### config.mk
export PLATFORM = asap7
export DESIGN_NAME = pipelined_adder_unit
export DESIGN_NICKNAME = d
export VERILOG_FILES = /design/src/rtl/pipelined_adder_unit.sv
export SDC_FILE = /design/constraint.sdc
export NUM_CORES = 1
export LEC_CHECK = 0
export BUFFER_PORTS_ARGS = -buffer_cell BUFx4_ASAP7_75t_R
export CAP_MARGIN = 20
export CORE_ASPECT_RATIO = 2
export CORE_UTILIZATION = 59
export CORNER = WC
export CTS_BUF_LIST = BUFx2_ASAP7_75t_R
export CTS_CLUSTER_DIAMETER = 10
export DETAILED_ROUTE_END_ITERATION = 7
export PLACE_DENSITY = 0.95
export SYNTH_ARGS = -nofsm -noshare
export SYNTH_HDL_FRONTEND = slang
export SYNTH_HIERARCHICAL = 1
export SYNTH_MINIMUM_KEEP_SIZE = 0
export SYNTH_SLANG_ARGS = --single-unit
### constraint.sdc
# times in ps, capacitances in fF
create_clock -name clk_i -period 1050 [get_ports clk_i]
set_input_delay 52.5 -clock clk_i [delete_from_list [all_inputs] [get_ports clk_i]]
set_output_delay 52.5 -clock clk_i [all_outputs]
set_load 0.5 [all_outputs]
### src/rtl/pipelined_adder_unit.sv
// Two-stage pipelined adder/subtractor: the low half is summed in stage 1, the high half in stage 2,
// with the inter-half carry registered between them and a valid/ready handshake on both sides.

module carry_select_adder #(
    parameter int WIDTH       = 32,
    parameter int BLOCK_WIDTH = 4
) (
    input  logic [WIDTH-1:0] a_i,
    input  logic [WIDTH-1:0] b_i,
    input  logic             carry_i,
    output logic [WIDTH-1:0] sum_o,
    output logic             carry_o
);

    localparam int NUM_BLOCKS = WIDTH / BLOCK_WIDTH;

    logic [BLOCK_WIDTH:0] sumNoCarry;
    logic [BLOCK_WIDTH:0] sumWithCarry;
    logic                 chainCarry;

    // Each block precomputes both carry-in cases; the incoming carry only drives a select.
    always_comb begin
        sum_o        = '0;
        sumNoCarry   = '0;
        sumWithCarry = '0;
        chainCarry   = carry_i;
        for (int i = 0; i < NUM_BLOCKS; i++) begin
            sumNoCarry   = {1'b0, a_i[i*BLOCK_WIDTH +: BLOCK_WIDTH]}
                         + {1'b0, b_i[i*BLOCK_WIDTH +: BLOCK_WIDTH]};
            sumWithCarry = {1'b0, a_i[i*BLOCK_WIDTH +: BLOCK_WIDTH]}
                         + {1'b0, b_i[i*BLOCK_WIDTH +: BLOCK_WIDTH]}
                         + {{BLOCK_WIDTH{1'b0}}, 1'b1};
            sum_o[i*BLOCK_WIDTH +: BLOCK_WIDTH] = chainCarry ? sumWithCarry[BLOCK_WIDTH-1:0]
                                                             : sumNoCarry[BLOCK_WIDTH-1:0];
            chainCarry = chainCarry ? sumWithCarry[BLOCK_WIDTH] : sumNoCarry[BLOCK_WIDTH];
        end
        carry_o = chainCarry;
    end

endmodule

module pipelined_adder_unit #(
    parameter int DATA_WIDTH  = 64,
    parameter int BLOCK_WIDTH = 4
) (
    input  logic                  clk_i,
    input  logic                  rst_i,
    input  logic [DATA_WIDTH-1:0] operand_A_i,
    input  logic [DATA_WIDTH-1:0] operand_B_i,
    input  logic                  carry_i,
    input  logic                  subtract_i,
    input  logic                  valid_i,
    output logic                  ready_o,
    output logic [DATA_WIDTH-1:0] result_o,
    output logic                  carry_o,
    output logic                  overflow_o,
    output logic                  valid_o,
    input  logic                  ready_i
);

    localparam int H = DATA_WIDTH / 2;

    logic [DATA_WIDTH-1:0] bEff;
    logic                  carryIn;
    logic [H-1:0]          loSum;
    logic                  loCarry;
    logic [H-1:0]          hiSum;
    logic                  hiCarry;
    logic                  adv;
    logic                  accept;

    logic                  s1Valid_q, s1Valid_d;
    logic [H-1:0]          loSum_q, loSum_d;
    logic                  loCarry_q, loCarry_d;
    logic [H-1:0]          aHi_q, aHi_d;
    logic [H-1:0]          bHi_q, bHi_d;

    logic [DATA_WIDTH-1:0] result_q, result_d;
    logic                  carry_q, carry_d;
    logic                  overflow_q, overflow_d;
    logic                  valid_q, valid_d;

    assign bEff    = subtract_i ? ~operand_B_i : operand_B_i;
    assign carryIn = subtract_i ? 1'b1 : carry_i;

    assign adv     = !valid_q || ready_i;
    assign ready_o = !s1Valid_q || adv;
    assign accept  = valid_i && ready_o;

    carry_select_adder #(
        .WIDTH       (H),
        .BLOCK_WIDTH (BLOCK_WIDTH)
    ) u_lo_adder (
        .a_i     (operand_A_i[H-1:0]),
        .b_i     (bEff[H-1:0]),
        .carry_i (carryIn),
        .sum_o   (loSum),
        .carry_o (loCarry)
    );

    carry_select_adder #(
        .WIDTH       (H),
        .BLOCK_WIDTH (BLOCK_WIDTH)
    ) u_hi_adder (
        .a_i     (aHi_q),
        .b_i     (bHi_q),
        .carry_i (loCarry_q),
        .sum_o   (hiSum),
        .carry_o (hiCarry)
    );

    // Stage 1 only moves when its contents can leave (ready_o); otherwise it holds.
    always_comb begin
        s1Valid_d = s1Valid_q;
        loSum_d   = loSum_q;
        loCarry_d = loCarry_q;
        aHi_d     = aHi_q;
        bHi_d     = bHi_q;
        if (accept) begin
            s1Valid_d = 1'b1;
            loSum_d   = loSum;
            loCarry_d = loCarry;
            aHi_d     = operand_A_i[DATA_WIDTH-1:H];
            bHi_d     = bEff[DATA_WIDTH-1:H];
        end else if (ready_o) begin
            s1Valid_d = 1'b0;
        end
    end

    // Output registers freeze while the consumer stalls a valid result.
    always_comb begin
        result_d   = result_q;
        carry_d    = carry_q;
        overflow_d = overflow_q;
        valid_d    = valid_q;
        if (adv) begin
            result_d   = {hiSum, loSum_q};
            carry_d    = hiCarry;
            overflow_d = (aHi_q[H-1] == bHi_q[H-1]) && (hiSum[H-1] != aHi_q[H-1]);
            valid_d    = s1Valid_q;
        end
    end

    always_ff @(posedge clk_i) begin
        if (rst_i) begin
            s1Valid_q  <= 1'b0;
            loSum_q    <= '0;
            loCarry_q  <= 1'b0;
            aHi_q      <= '0;
            bHi_q      <= '0;
            result_q   <= '0;
            carry_q    <= 1'b0;
            overflow_q <= 1'b0;
            valid_q    <= 1'b0;
        end else begin
            s1Valid_q  <= s1Valid_d;
            loSum_q    <= loSum_d;
            loCarry_q  <= loCarry_d;
            aHi_q      <= aHi_d;
            bHi_q      <= bHi_d;
            result_q   <= result_d;
            carry_q    <= carry_d;
            overflow_q <= overflow_d;
            valid_q    <= valid_d;
        end
    end

    assign result_o   = result_q;
    assign carry_o    = carry_q;
    assign overflow_o = overflow_q;
    assign valid_o    = valid_q;

endmodule
### asap7_excerpts/config.mk
# Some lines of asap7/config.mk
# The design's config.mk overrides what is set with ?=.
export DONT_USE_CELLS          = *x1p*_ASAP7* *xp*_ASAP7*
export DONT_USE_CELLS          += SDF* ICG*
export IO_PLACER_H             ?= M4
export IO_PLACER_V             ?= M5
export MIN_ROUTING_LAYER       ?= M2
export MIN_CLK_ROUTING_LAYER   ?= M4
export MAX_ROUTING_LAYER       ?= M7
### asap7_excerpts/tech.lef
# Some lines of asap7/lef/asap7_tech_1x_201209.lef
LAYER M2
  TYPE ROUTING ;
  DIRECTION HORIZONTAL ;
  WIDTH 0.018 ;
  PITCH 0.045 0.036 ;
END M2
LAYER M3
  TYPE ROUTING ;
  DIRECTION VERTICAL ;
  PITCH 0.036 ;
  WIDTH 0.018 ;
END M3
LAYER M4
  TYPE ROUTING ;
  DIRECTION HORIZONTAL ;
  PITCH 0.048 ;
  WIDTH 0.024 ;
END M4
LAYER M5
  TYPE ROUTING ;
  DIRECTION VERTICAL ;
  PITCH 0.048 ;
  WIDTH 0.024 ;
END M5
LAYER M6
  TYPE ROUTING ;
  DIRECTION HORIZONTAL ;
  PITCH 0.064 ;
  WIDTH 0.032 ;
END M6
LAYER M7
  TYPE ROUTING ;
  DIRECTION VERTICAL ;
  PITCH 0.064 ;
  WIDTH 0.032 ;
  TYPE ROUTING ;
  DIRECTION VERTICAL ;
END M7
# Some lines of asap7/lef/asap7sc7p5t_28_R_1x_220121a.lef
SITE asap7sc7p5t
  CLASS CORE ;
  SIZE 0.054 BY 0.270 ;
END asap7sc7p5t
### asap7_excerpts/setRC.tcl
# Some lines of asap7/setRC.tcl
# Resistance in kohm and capacitance in fF, per um of wire. Final timing uses extracted values instead.
set_layer_rc -layer M2 -resistance 4.62311E-02 -capacitance 1.84542E-01
set_layer_rc -layer M3 -resistance 3.63251E-02 -capacitance 1.53955E-01
set_layer_rc -layer M4 -resistance 2.03083E-02 -capacitance 1.89434E-01
set_layer_rc -layer M5 -resistance 1.93005E-02 -capacitance 1.71593E-01
set_layer_rc -layer M6 -resistance 1.18619E-02 -capacitance 1.76146E-01
set_layer_rc -layer M7 -resistance 1.25311E-02 -capacitance 1.47030E-01
set_wire_rc -signal -resistance 3.23151E-02 -capacitance 1.73323E-01
set_wire_rc -clock -resistance 5.13971E-02 -capacitance 1.44549E-01
### asap7_excerpts/cells.lib
/* An excerpt, not the whole library; the values are those that the flow read. Cells: for some kinds
   of gate, the type with the most total area after synthesis of run 1. It also covers part of the
   worst setup path after synthesis of run 1. Delay tables are given for some arcs of that path.
   Where several tables fit an arc's edges, the slowest sets its delay; tables that set no delay on
   this path are left out. Further tables are examples, with their first few index points only. All
   files have the units and conditions of the first. Other cells, attributes and tables are omitted.
   */
/* asap7/lib/NLDM/asap7sc7p5t_AO_RVT_SS_nldm_211120.lib.gz */
library (asap7sc7p5t_AO_RVT_SS_nldm_211120) {
  delay_model : table_lookup;
  capacitive_load_unit (1,ff);
  leakage_power_unit : "1pW";
  time_unit : "1ps";
  voltage_unit : "1V";
  input_threshold_pct_fall : 50;
  input_threshold_pct_rise : 50;
  nom_temperature : 100;
  nom_voltage : 0.63;
  output_threshold_pct_fall : 50;
  output_threshold_pct_rise : 50;
  slew_lower_threshold_pct_fall : 10;
  slew_lower_threshold_pct_rise : 10;
  slew_upper_threshold_pct_fall : 90;
  slew_upper_threshold_pct_rise : 90;
  operating_conditions (PVT_0P63V_100C) {
    process : 1;
    temperature : 100;
    voltage : 0.63;
  }
  lu_table_template (delay_template_7x7_x1) {
    variable_1 : input_net_transition;
    variable_2 : total_output_net_capacitance;
  }
  cell (AO21x1_ASAP7_75t_R) {
    area : 0.08748;
    pin (Y) {
      direction : output;
      function : "(A1 * A2) + (B)";
      timing () {
        related_pin : "B";
        timing_sense : positive_unate;
        timing_type : combinational;
        when : "(!A1 * A2)";
        cell_fall (delay_template_7x7_x1) {
          index_1 ("5, 10, 20, 40, 80, 160, 320");
          index_2 ("0.72, 1.44, 2.88, 5.76, 11.52, 23.04, 46.08");
          values ( \
            "31.2939, 35.9284, 43.8623, 58.3496, 86.4216, 142.189, 253.517", \
            "32.5565, 37.1781, 45.1118, 59.6041, 87.6796, 143.442, 254.774", \
            "34.9007, 39.5338, 47.4676, 61.9615, 90.0488, 145.816, 257.153", \
            "39.6074, 44.2429, 52.202, 66.7101, 94.7986, 150.574, 261.908", \
            "46.4002, 51.3717, 59.6695, 74.382, 102.516, 158.295, 269.628", \
            "56.1711, 61.4026, 69.9784, 84.9869, 113.421, 169.265, 280.581", \
            "69.7435, 75.4813, 84.6152, 100.108, 128.731, 184.926, 296.471" \
          );
        }
      }
    }
    pin (A1) {
      direction : input;
      capacitance : 0.514506;
    }
    pin (A2) {
      direction : input;
      capacitance : 0.528252;
    }
    pin (B) {
      direction : input;
      capacitance : 0.529141;
    }
  }
}
/* asap7/lib/NLDM/asap7sc7p5t_OA_RVT_SS_nldm_211120.lib.gz */
library (asap7sc7p5t_OA_RVT_SS_nldm_211120) {
  lu_table_template (delay_template_7x7_x1) {
    variable_1 : input_net_transition;
    variable_2 : total_output_net_capacitance;
  }
  cell (OA211x2_ASAP7_75t_R) {
    area : 0.11664;
    leakage_power () {
      value : 2244.72;
    }
    pin (Y) {
      direction : output;
      function : "(A1 * B * C) + (A2 * B * C)";
      timing () {
        related_pin : "C";
        timing_sense : positive_unate;
        timing_type : combinational;
        when : "(A1 * A2 * B)";
        cell_fall (delay_template_7x7_x1) {
          index_1 ("5, 10, 20, 40, 80, 160, 320");
          index_2 ("1.44, 2.88, 5.76, 11.52, 23.04, 46.08, 92.16");
          values ( \
            "55.3076, 61.622, 71.4805, 87.7391, 116.997, 173.55, 285.534", \
            "56.8892, 63.1709, 73.0247, 89.2667, 118.586, 175.052, 287.016", \
            "60.2558, 66.5479, 76.3532, 92.6877, 122.004, 178.452, 290.452", \
            "67.6786, 73.9354, 83.786, 100.105, 129.462, 185.945, 297.911", \
            "82.7357, 88.9136, 98.7675, 115.105, 144.441, 200.895, 312.886", \
            "109.168, 115.834, 126.065, 142.508, 171.878, 228.248, 340.224", \
            "146.833, 154.321, 165.662, 183.218, 213.314, 269.73, 381.673" \
          );
        }
      }
    }
    pin (A1) {
      direction : input;
      capacitance : 0.452518;
    }
    pin (A2) {
      direction : input;
      capacitance : 0.481403;
    }
    pin (B) {
      direction : input;
      capacitance : 0.364942;
    }
    pin (C) {
      direction : input;
      capacitance : 0.375156;
    }
  }
}
/* asap7/lib/NLDM/asap7sc7p5t_SEQ_RVT_SS_nldm_220123.lib */
library (asap7sc7p5t_SEQ_RVT_SS_nldm_220123) {
  power_lut_template (passive_power_template_7x1) {
    variable_1 : input_transition_time;
  }
  cell (DFFHQNx1_ASAP7_75t_R) {
    area : 0.2916;
    leakage_power () {
      value : 3148.24;
    }
    pin (QN) {
      direction : output;
      function : "IQN";
    }
    pin (CLK) {
      direction : input;
      capacitance : 0.446638;
      internal_power () {
        when : "(!D * !QN)";
        fall_power (passive_power_template_7x1) {
          index_1 ("5, 10");
          values ( \
            "0.451302, 0.449199" \
          );
        }
      }
    }
    pin (D) {
      direction : input;
      capacitance : 0.524726;
    }
    ff (IQN,IQNN) {
      clocked_on : "CLK";
      next_state : "!D";
    }
  }
}
/* asap7/lib/NLDM/asap7sc7p5t_SIMPLE_RVT_SS_nldm_211120.lib.gz */
library (asap7sc7p5t_SIMPLE_RVT_SS_nldm_211120) {
  cell (XOR2x2_ASAP7_75t_R) {
    area : 0.16038;
    leakage_power () {
      value : 3291.53;
    }
    pin (Y) {
      direction : output;
      function : "(A * !B) + (!A * B)";
    }
    pin (A) {
      direction : input;
      capacitance : 0.847255;
    }
    pin (B) {
      direction : input;
      capacitance : 0.901156;
    }
  }
}
* Cells and area after synthesis of run 1, for the excerpt's cell types *
instances and area
  library cell                   count  area (µm²)
  DFFHQNx1                       165    48.114
  OA211x2                        139    16.213
  XOR2x2                         86     13.793
  AO21x1                         48     4.199
  types not in the excerpt (29)  854    74.912
  total                          1292   157.231

* Worst setup path after synthesis of run 1, arc by arc *
Ideal clock, no wire load.

start of the path
  path type = in2reg
  arrival at the input port = 52.5 ps

arc by arc
  library cell  timing arc  transitions   slew at the input (ps)  output load (fF)  arc delay (ps)  output arrival (ps)
  BUFx3         A to Y      rise to rise  0.0                     8.31              35.9            88.4
  BUFx3         A to Y      rise to rise  45.2                    7.43              49.3            137.7
  BUFx2         A to Y      rise to rise  41.6                    7.84              58.8            196.5
  XOR2x2        A to Y      rise to fall  61.0                    2.32              55.5            252.0
  OA211x2       C to Y      fall to fall  23.6                    0.53              57.6            309.6
  AO21x1        B to Y      fall to fall  19.8                    1.65              40.7            350.3
  MAJx2         C to Y      fall to fall  24.1                    0.58              43.4            393.7
  INVx1         A to Y      fall to rise  14.8                    1.39              17.8            411.5
  FAx1          CI to SN    rise to fall  24.4                    1.40              82.5            494.0
  AND4x1        A to Y      fall to fall  56.9                    1.03              37.1            531.1
  AO21x1        A2 to Y     fall to fall  16.7                    0.93              33.1            564.1
  OA211x2       A1 to Y     fall to fall  17.7                    0.99              49.8            613.9
  OR3x1         C to Y      fall to fall  22.2                    2.48              58.7            672.7
  AO21x1        A1 to Y     fall to fall  36.2                    1.97              46.4            719.0
  INVx1         A to Y      fall to rise  27.4                    1.39              22.2            741.2
  FAx1          CI to CON   rise to fall  27.4                    0.85              28.5            769.8
  XOR2x2        A to Y      fall to rise  37.8                    0.45              53.9            823.6
  OA211x2       A1 to Y     rise to rise  13.8                    0.59              36.5            860.1
  BUFx3         A to Y      rise to rise  16.7                    0.52              23.5            883.7

end of the path
  data arrival time = 883.7 ps
  data required time = 1022.7 ps
  path slack = 139.0 ps

==> impl_metrics.tcl, run 1 <==
set metrics [dict create \
    status "finished clean" \
    setup.worst_path.start "bHi_q[4]" \
    worstSetupStartpointType "flip-flop" \
    drt-initial-drc-count 179 \
    slowest_stage "DFFHQNx1" \
    drt-wirelength-per-cell_microns 1.823 \
    p_leak_nw 2108 \
    die_w_microns 13.54 \
    intPower_uw 280.2 \
    crit_type "reg2reg" \
    final_area_sq_um 179.5 \
    drt_wl_total_mm 2.994 \
    syn_inst 1292 \
    rows 85 \
    crit_top_cell "OA211x2" \
    netlist_area_sq_um 157.2 \
    grt_overflow_total 0 \
    ios 202 \
    dp_hpwl_mm 2.198 \
    yosysSeqAreaShare_pct 30.60 \
    yosys.cell_count.top_type "INVx1" \
    rr_endpoint "overflow_o" \
    htreeDepth 4 \
    crit_path_end_kind "flip-flop" \
    cp_max_fo 4 \
    r2r_cells 16 \
    clkTransAtPathRegs_ps 62 \
    synth_top_area_share_pct 30.60 \
    ys_ff_latch 165 \
    final.setup.worst_slack_ps 183.8 \
    yosys_warnings 34 \
    fin_nets 1638 \
    worst_hold_startpoint "operand_A_i[0]" \
    grt_pass1_wl_mm 4.776 \
    ys.flop_type "DFFHQNx1" \
    grt_max_degree 86 \
    final_antenna_net_count 0 \
    switching_share_pct 29.27 \
    cts.sinks 165 \
    min_period_ps 866.2 \
    pwr-share-comb_pct 39.7 \
    portBuffers 201 \
    core_sq_um 264.0 \
    timing.final.crit_share_pct 82.49 \
    numCtsBuffers 17 \
    vdd_drop_max_mv 0.8071 \
    drv_cap 0 \
    powerDensity_nw_per_um2 2223 \
    hold_slack_ps 18.09 \
    cp_data_arrival_time_ps 995 \
    syn_to_final_growth_pct 14.19 \
    switchingPower_uw 116.8 \
    hold_violations 0 \
    yosysTopAreaCell "DFFHQNx1" \
    pwr-share-clk_pct 16.9 \
    synth.distinct_cells 33 \
    postPlaceCellArea_sq_um 167.3 \
    n_antenna_cell 0 \
    setup_tns_ps 0 \
    drv_slew 0 \
    crit_required_ps 1179 \
    grt_pass1_vias 10250 \
    rsz0062_at_grt "no" \
    synth_area_leaders "DFFHQNx1 31%, OA211x2 10%, XOR2x2 8.8%" \
    clockRootBuffer "BUFx2" \
    r2r_setup_slack_ps 184 \
    place_ws_ps 158.1 \
    drc 0 \
    fin_util_pct 68.01 \
    slew_headroom_pct 18.36 \
    gp_congestion 0.5340 \
    fin_worst_skew_ps 12.89 \
    syn_nets 1470 \
    grtUsageTotal_pct 10.93 \
    setup_violations 0 \
    worstSkewPairLatency_ps 132 \
    crit_chain "INVx1 -> OA211x2 -> AO21x1 -> MAJx2 -> INVx1 -> FAx1 -> AND4x1 -> AND4x1 -> OA211x2 -> OA211x2 -> OA21x2 -> OA21x2 -> XNOR2x2 -> AND3x1 -> OR3x1 -> OA211x2" \
    firstDrtPassIters 4 \
    clock_path_buffers 2 \
    synth_async_sr_flop_share_pct 0 \
    worst_pin_slew_ps 261.2 \
    fmax_ghz 1.155 \
    hp-class "in2reg" \
    drive_above_1_share_pct 55.57 \
    die-area_sq_um 339.7 \
    via_per_inst 6.222 \
    seq_power_share_pct 43.4 \
    start_util_pct 59.56 \
    crit-reg2reg-launch "bHi_q[4]" \
    crit_end "overflow_o" \
    ys_top_cells_by_count "270 x INVx1, 165 x DFFHQNx1, 139 x OA211x2" \
    cts_tree "done" \
    die_height_microns 25.09 \
    max_stage_delay_ps 101 \
    num_vias 10220 \
    postCtsSetupBuffers 0 \
    syn_area_per_cell_sq_um 0.1217 \
]
==> how the worst min path moves through the flow <==
stage            endpoint  slack [ps]  cells after the start
4_1_cts         s1Valid_q         0.2                      4
2_1_floorplan   s1Valid_q          60                      2
3_5_place_dp    bHi_q[15]          78                      1
3_3_place_gp    bHi_q[16]          77                      1
6_report       loSum_q[0]          18                      4
5_1_grt         aHi_q[25]         0.5                      4
==> what timing repair did <==
item,4_1_cts,5_1_grt
gates resized for setup,0,0
hold buffers,104,33
endpoints found under the hold margin,66,33
==> layer usage <==
layer	global-route usage [%]	wire length (microns)
M2	20.24	963
M5	4.187	135
M3	24.65	1648
M6	0	0
M7	0	0
M4	3.682	246
==> flip-flops by register name, indices dropped and copies added (netlist names) <==
name,count
valid_o,1
aHi_q,32
carry_o,1
result_o,64
loSum_q,32
loCarry_q,1
s1Valid_q,1
bHi_q,32
overflow_o,1
==> layout make-up <==
| type | instances | area (sq um) |
|---|---|---|
| Clock buffer | 20 | 1.458 |
| Tap cell | 170 | 4.957 |
| Sequential cell | 165 | 48.11 |
| Inverter | 270 | 11.84 |
| Timing Repair Buffer | 344 | 31.06 |
| Multi-Input combinational cell | 662 | 81.33 |
| Clock inverter | 11 | 0.7873 |
| Fill cell | 1175 | 84.43 |
==> through the flow <==
stage	std cells	power (mW)
final	1642	0.3991
after global placement	1474	0.3268
after detailed placement	1474	0.3302
after CTS	1609	0.3979
after global routing	1642	0.4136
after floorplan	1292	0.3130
==> placed cells by master, fill, tap and decap left out, types with 17 or more instances in the layout <==
cell,n
INVx1,269
OR2x2,106
XNOR2x2,60
AO21x1,48
XOR2x2,86
NAND2x1,42
DFFHQNx1,165
AND2x2,24
AND3x1,17
BUFx2,159
BUFx4,201
FAx1,44
OA211x2,139
AOI21x1,34
==> cells by family (layout without fill, tap and decap cells) <==
group / after synthesis / after routing / synth area share (%)
adder cells (fa/ha/maj): 52 / 52 / 6.380
buffers and inverters: 465 / 645 / 17.67
AND/OR/NAND/NOR: 214 / 214 / 12.38
AO/OA/AOI/OAI: 240 / 240 / 16.96
XOR/XNOR: 156 / 156 / 16.01
flip-flops: 165 / 165 / 30.60
==> power groups by stage <==
stage | Sequential, mW | Clock [mW] | Combinational [mW]
global placement | 0.179 | 0 | 0.148
detailed placement | 0.179 | 0 | 0.151
finish | 0.173 | 0.0674 | 0.158
CTS | 0.173 | 0.0683 | 0.156
floorplan | 0.179 | 0 | 0.135
global route | 0.174 | 0.0733 | 0.166
==> worst max-delay path, delay by kind of cell (launching register included) <==
kind / cells / cell delay, ps
flops: 1 / 101
xor+xnor: 1 / 62
buf+inv: 2 / 51
simple gates: 4 / 190
fa+ha+maj: 2 / 126
compound gates: 7 / 331
No activity file was read; power rests on OpenSTA's default activity.
==> inputs of run 2 (changes only) <==
- clock period: 1050 -> 825 ps (I/O delays scaled with it)
==> run 2 against run 1 <==
- the flow now finishes with violations (setup timing)
- count of clock-buffer cells in the layout down 1
- non-clock buffer count up 67
- critical path type unchanged
- sequential cell count unchanged
- clock skew up 0.55 ps
- via count up 4.0%
- global-route usage up 0.25 points
- setup slack worse by 190 ps
- combinational power up 32%
==> impl_metrics.tcl, run 2 (synthesis gave the netlist of run 1 again) <==
set metrics [dict create \
    cp_max_fo 3 \
    vdd_drop_max_mv 0.9258 \
    grt_pass1_vias 10430 \
    hold_violations 0 \
    drt-initial-drc-count 192 \
    setup_violations 1 \
    crit-reg2reg-launch "bHi_q[4]" \
    min_period_ps 829.1 \
    worstSetupStartpointType "flip-flop" \
    dp_hpwl_mm 2.186 \
    core_sq_um 264.0 \
    violations "setup timing" \
    hold_slack_ps 19.29 \
    clockRootBuffer "BUFx2" \
    max_stage_delay_ps 97 \
    via_per_inst 6.218 \
    setup_tns_ps -4.103 \
    start_util_pct 59.56 \
    final_antenna_net_count 0 \
    ios 202 \
    slew_headroom_pct 18.95 \
    final.setup.worst_slack_ps -4.103 \
    clkTransAtPathRegs_ps 68 \
    n_antenna_cell 0 \
    drive_above_1_share_pct 57.70 \
    grt_max_degree 89 \
    drt-wirelength-per-cell_microns 1.858 \
    p_leak_nw 2184 \
    fin_util_pct 69.92 \
    setup.worst_path.start "bHi_q[4]" \
    cp_data_arrival_time_ps 957 \
    numCtsBuffers 17 \
    fin_nets 1705 \
    drv_cap 0 \
    grt_overflow_total 0 \
    grt_pass1_wl_mm 4.891 \
    cts.sinks 165 \
    layout_common_cells "266 x INVx1, 222 x BUFx2, 201 x BUFx4, 165 x DFFHQNx1, 139 x OA211x2" \
    fin_worst_skew_ps 13.44 \
    final_area_sq_um 184.6 \
    worstSkewPairLatency_ps 134 \
    status "finished, violations left" \
    crit_chain "INVx1 -> OA211x2 -> AO21x1 -> MAJx2 -> INVx2 -> FAx1 -> AND4x1 -> AND4x1 -> OA211x2 -> OA211x2 -> OA21x2 -> OA21x2 -> XNOR2x2 -> AND3x1 -> OR3x1 -> OA211x2" \
    powerDensity_nw_per_um2 2788 \
    worst_hold_startpoint "operand_B_i[58]" \
    grtUsageTotal_pct 11.18 \
    final_common_cell "INVx1" \
    die_height_microns 25.09 \
    firstDrtPassIters 4 \
    crit_required_ps 953 \
    drt_wl_total_mm 3.176 \
    clock_path_buffers 2 \
    crit_path_end_kind "flip-flop" \
    cts_tree "done" \
    htreeDepth 4 \
    crit_type "reg2reg" \
    gp_congestion 0.5386 \
    rsz0062_at_grt "yes" \
    total_power_uw 514.6 \
    crit_top_cell "OA211x2" \
    portBuffers 201 \
    fmax_ghz 1.206 \
    postPlaceCellArea_sq_um 168.9 \
    largest_reg_flops 64 \
    timing.final.crit_share_pct 100.5 \
    syn_to_final_growth_pct 17.39 \
    drc 0 \
    die-area_sq_um 339.7 \
    die_w_microns 13.54 \
    slowest_stage "DFFHQNx1" \
    hp-class "in2reg" \
    drv_slew 0 \
    rows 85 \
    worst_pin_slew_ps 259.4 \
    num_vias 10630 \
]
[run 2: cell types whose count changed in the layout (fill, tap and decap cells not counted), sizes merged]
cell  change
INV       +1
BUF      +66
[run 2: metal layers]
layer  vias up  GRT usage (%)  routed length, microns
M3         625          25.22                    1755
M6           0              0                       0
M4         139          3.551                     281
M5           0          4.010                     141
M7           -              0                       0
M1        4228              -                       -
M2        5635          21.16                     997
[run 2: cell type report]
cell class / count / area (sq um)
inverter: 270 / 11.88
tap: 170 / 4.957
timing repair buffer: 411 / 36.10
sequential: 165 / 48.11
clock buffer: 19 / 1.385
multi-input combinational: 662 / 81.33
fill: 1136 / 79.40
clock inverter: 12 / 0.8019
[run 2: where the power goes]
group / internal [mW] / total, mW / switching, mW
registers: 0.212 / 0.221 / 0.00861
logic: 0.127 / 0.209 / 0.0806
clock network: 0.0222 / 0.0849 / 0.0627
total: 0.361 / 0.515 / 0.152
[run 2: stage by stage]
step,cells,worst slack (ps)
2_1_floorplan,1292,-1.020
3_3_place_gp,1494,11.11
3_5_place_dp,1494,-6.427
4_1_cts,1670,4.523
5_1_grt,1709,-19.05
6_report,1709,-4.103
[run 2: path summary, 6_finish.rpt]
kind / to / slack [ps] / cells after the start
worst min register to register: bHi_q[14] / 76 / 1
worst min-delay path: bHi_q[26] / 19 / 6
worst max-delay path: overflow_o / -4 / 16
worst max register to register: overflow_o / -4 / 16
[run 2: critical path, delay by kind of cell, from the launching register on]
family / cells / cell delay, ps
AOI/OAI and AO/OA: 7 / 319
xor gates and xnor gates: 1 / 62
adders and majority gates: 2 / 116
buffers and inverters: 2 / 38
DFF: 1 / 97
and+or+nand+nor: 4 / 189
[run 2: timing repair]
item,4_1_cts,5_1_grt
setup buffers,4,3
pin swaps,6,7
hold buffers,141,36
endpoints found under the hold margin,71,38
gates resized for setup,0,1
endpoints found under the setup margin,1,6
==> inputs of run 3 (changes only) <==
- PLACE_DENSITY: 0.95 -> default
- PLACE_DENSITY_LB_ADDON: default -> 0.08
==> run 3 against run 2 <==
- the flow now finishes without violations
- cell area increased by 1.1%
- critical path type unchanged
- critical endpoint unchanged
- combinational power barely moved
- via count down 5.1%
- first-iteration DRC count decreased by 5.7%
==> impl_metrics.tcl, run 3 (synthesis gave the netlist of run 1 again) <==
set metrics [dict create \
    status "finished clean" \
    worstSetupStartpointType "flip-flop" \
    clockRootBuffer "BUFx2" \
    clock_path_buffers 2 \
    grt_pass1_wl_mm 4.585 \
    p_leak_nw 2213 \
    cp_data_arrival_time_ps 948 \
    switchingPower_uw 158.8 \
    drt-wirelength-per-cell_microns 1.636 \
    pwr-share-comb_pct 39.4 \
    layout_common_cells "264 x INVx1, 233 x BUFx2, 201 x BUFx4, 165 x DFFHQNx1, 139 x OA211x2" \
    syn_to_final_growth_pct 18.69 \
    die_height_microns 25.09 \
    core_sq_um 264.0 \
    crit_required_ps 958 \
    regArea_sq_um 48.11 \
    die-area_sq_um 339.7 \
    grt_overflow_total 0 \
    grt_max_degree 98 \
    switching_share_pct 30.12 \
    hold_violations 0 \
    start_util_pct 59.56 \
    via_per_inst 5.863 \
    final_antenna_net_count 0 \
    worst_pin_slew_ps 232.8 \
    final.setup.worst_slack_ps 10.38 \
    drive_above_1_share_pct 58.16 \
    n_antenna_cell 0 \
    powerDensity_nw_per_um2 2826 \
    fin_nets 1716 \
    dpl.cell_count 1494 \
    rsz0062_at_grt "yes" \
    largest_reg_flops 64 \
    hold_slack_ps 16.32 \
    crit_type "reg2reg" \
    drt-initial-drc-count 181 \
    final_cells 1721 \
    grt_pass1_vias 10180 \
    hp-class "in2reg" \
    num_vias 10090 \
    crit_path_end_kind "flip-flop" \
    timing.final.crit_share_pct 98.74 \
    grtUsageTotal_pct 10.34 \
    die_w_microns 13.54 \
    cts.sinks 165 \
    intPower_uw 366.3 \
    seq_power_share_pct 41.8 \
    drc 0 \
    firstDrtPassIters 4 \
    worstSkewPairLatency_ps 136 \
    pwr-share-clk_pct 18.8 \
    clkTransAtPathRegs_ps 72 \
    htreeDepth 4 \
    drv_slew 0 \
    multiInputGateArea_sq_um 81.33 \
    fmax_ghz 1.228 \
    setup_violations 0 \
    numCtsBuffers 17 \
    rows 85 \
    drv_cap 0 \
    ios 202 \
    slew_headroom_pct 27.24 \
    gp_congestion 0.5298 \
    cts_tree "done" \
    drt_wl_total_mm 2.815 \
    cp_max_fo 4 \
    dp_hpwl_mm 2.052 \
    place_ws_ps 1.236 \
    vdd_drop_max_mv 1.078 \
    fin_worst_skew_ps 13.22 \
    portBuffers 201 \
    min_period_ps 814.6 \
    final_common_cell "INVx1" \
    fill_cells 1403 \
]
==> run 3: area by class of cell <==
class | count | share of cell area, %
clock buffer | 17 | 0.6641
timing repair buffer | 422 | 19.79
sequential | 165 | 25.78
multi-input combinational | 662 | 43.58
inverter | 270 | 6.391
tap | 170 | 2.656
clock inverter | 15 | 1.141
==> run 3: final timing paths <==
path,start,to,slack (ps),cells past startpoint
worst max-delay path,bHi_q[4],overflow_o,10,16
worst min-delay path,rst_i,bHi_q[3],16,4
worst max register to register,bHi_q[4],overflow_o,10,16
worst min register to register,bHi_q[15],bHi_q[15],75,1
==> run 3: power by group through the flow <==
| stage | clock network, mW | registers [mW] | logic [mW] |
|---|---|---|---|
| after floorplan | 0 | 0.227 | 0.172 |
| after CTS | 0.101 | 0.221 | 0.207 |
| after global placement | 0 | 0.228 | 0.193 |
| final | 0.0994 | 0.220 | 0.208 |
| after global routing | 0.107 | 0.222 | 0.218 |
| after detailed placement | 0 | 0.228 | 0.195 |
==> run 3: critical path, cell delays in order, from the launching register on <==
cell and delay, ps:
DFFHQNx1 94, INVx1 19, OA211x2 56, AO21x1 42
MAJx2 46, INVx2 15, FAx1 67, AND4x1 61
AND4x1 53, OA211x2 50, OA211x2 45, OA21x2 39
OA21x2 38, XNOR2x2 62, AND3x1 27, OR3x1 42
OA211x2 53
==> run 3: what timing repair did <==
item,in CTS,in global routing
pin swaps,0,8
hold endpoints to repair,73,18
hold buffers,173,18
endpoints found under the setup margin,1,3
setup buffers,1,3
gates resized for setup,0,3
==> run 3: routing by layer <==
layer / part of all wire (%) / vias up / routed length, microns / track usage [%]
M1: - / 4253 / - / -
M2: 34 / 5321 / 969 / 20.06
M3: 54 / 417 / 1520 / 22.80
M4: 8.1 / 97 / 228 / 4.014
M5: 3.4 / 2 / 96 / 3.182
M6: 0 / 0 / 0 / 0
M7: 0 / - / 0 / 0
==> run 3: metrics by stage <==
| stage | total power, mW | setup TNS (ps) | area (sq um) | utilization, % |
|---|---|---|---|---|
| 2_1_floorplan | 0.3988 | -1.020 | 157.9 | - |
| 3_3_place_gp | 0.4210 | 0 | 169.0 | 64.02 |
| 3_5_place_dp | 0.4229 | 0 | 169.0 | 64.02 |
| 4_1_cts | 0.5291 | 0 | 185.0 | 70.10 |
| 5_1_grt | 0.5470 | -10.57 | 186.6 | 70.70 |
| 6_report | 0.5274 | 0 | 186.6 | 70.70 |
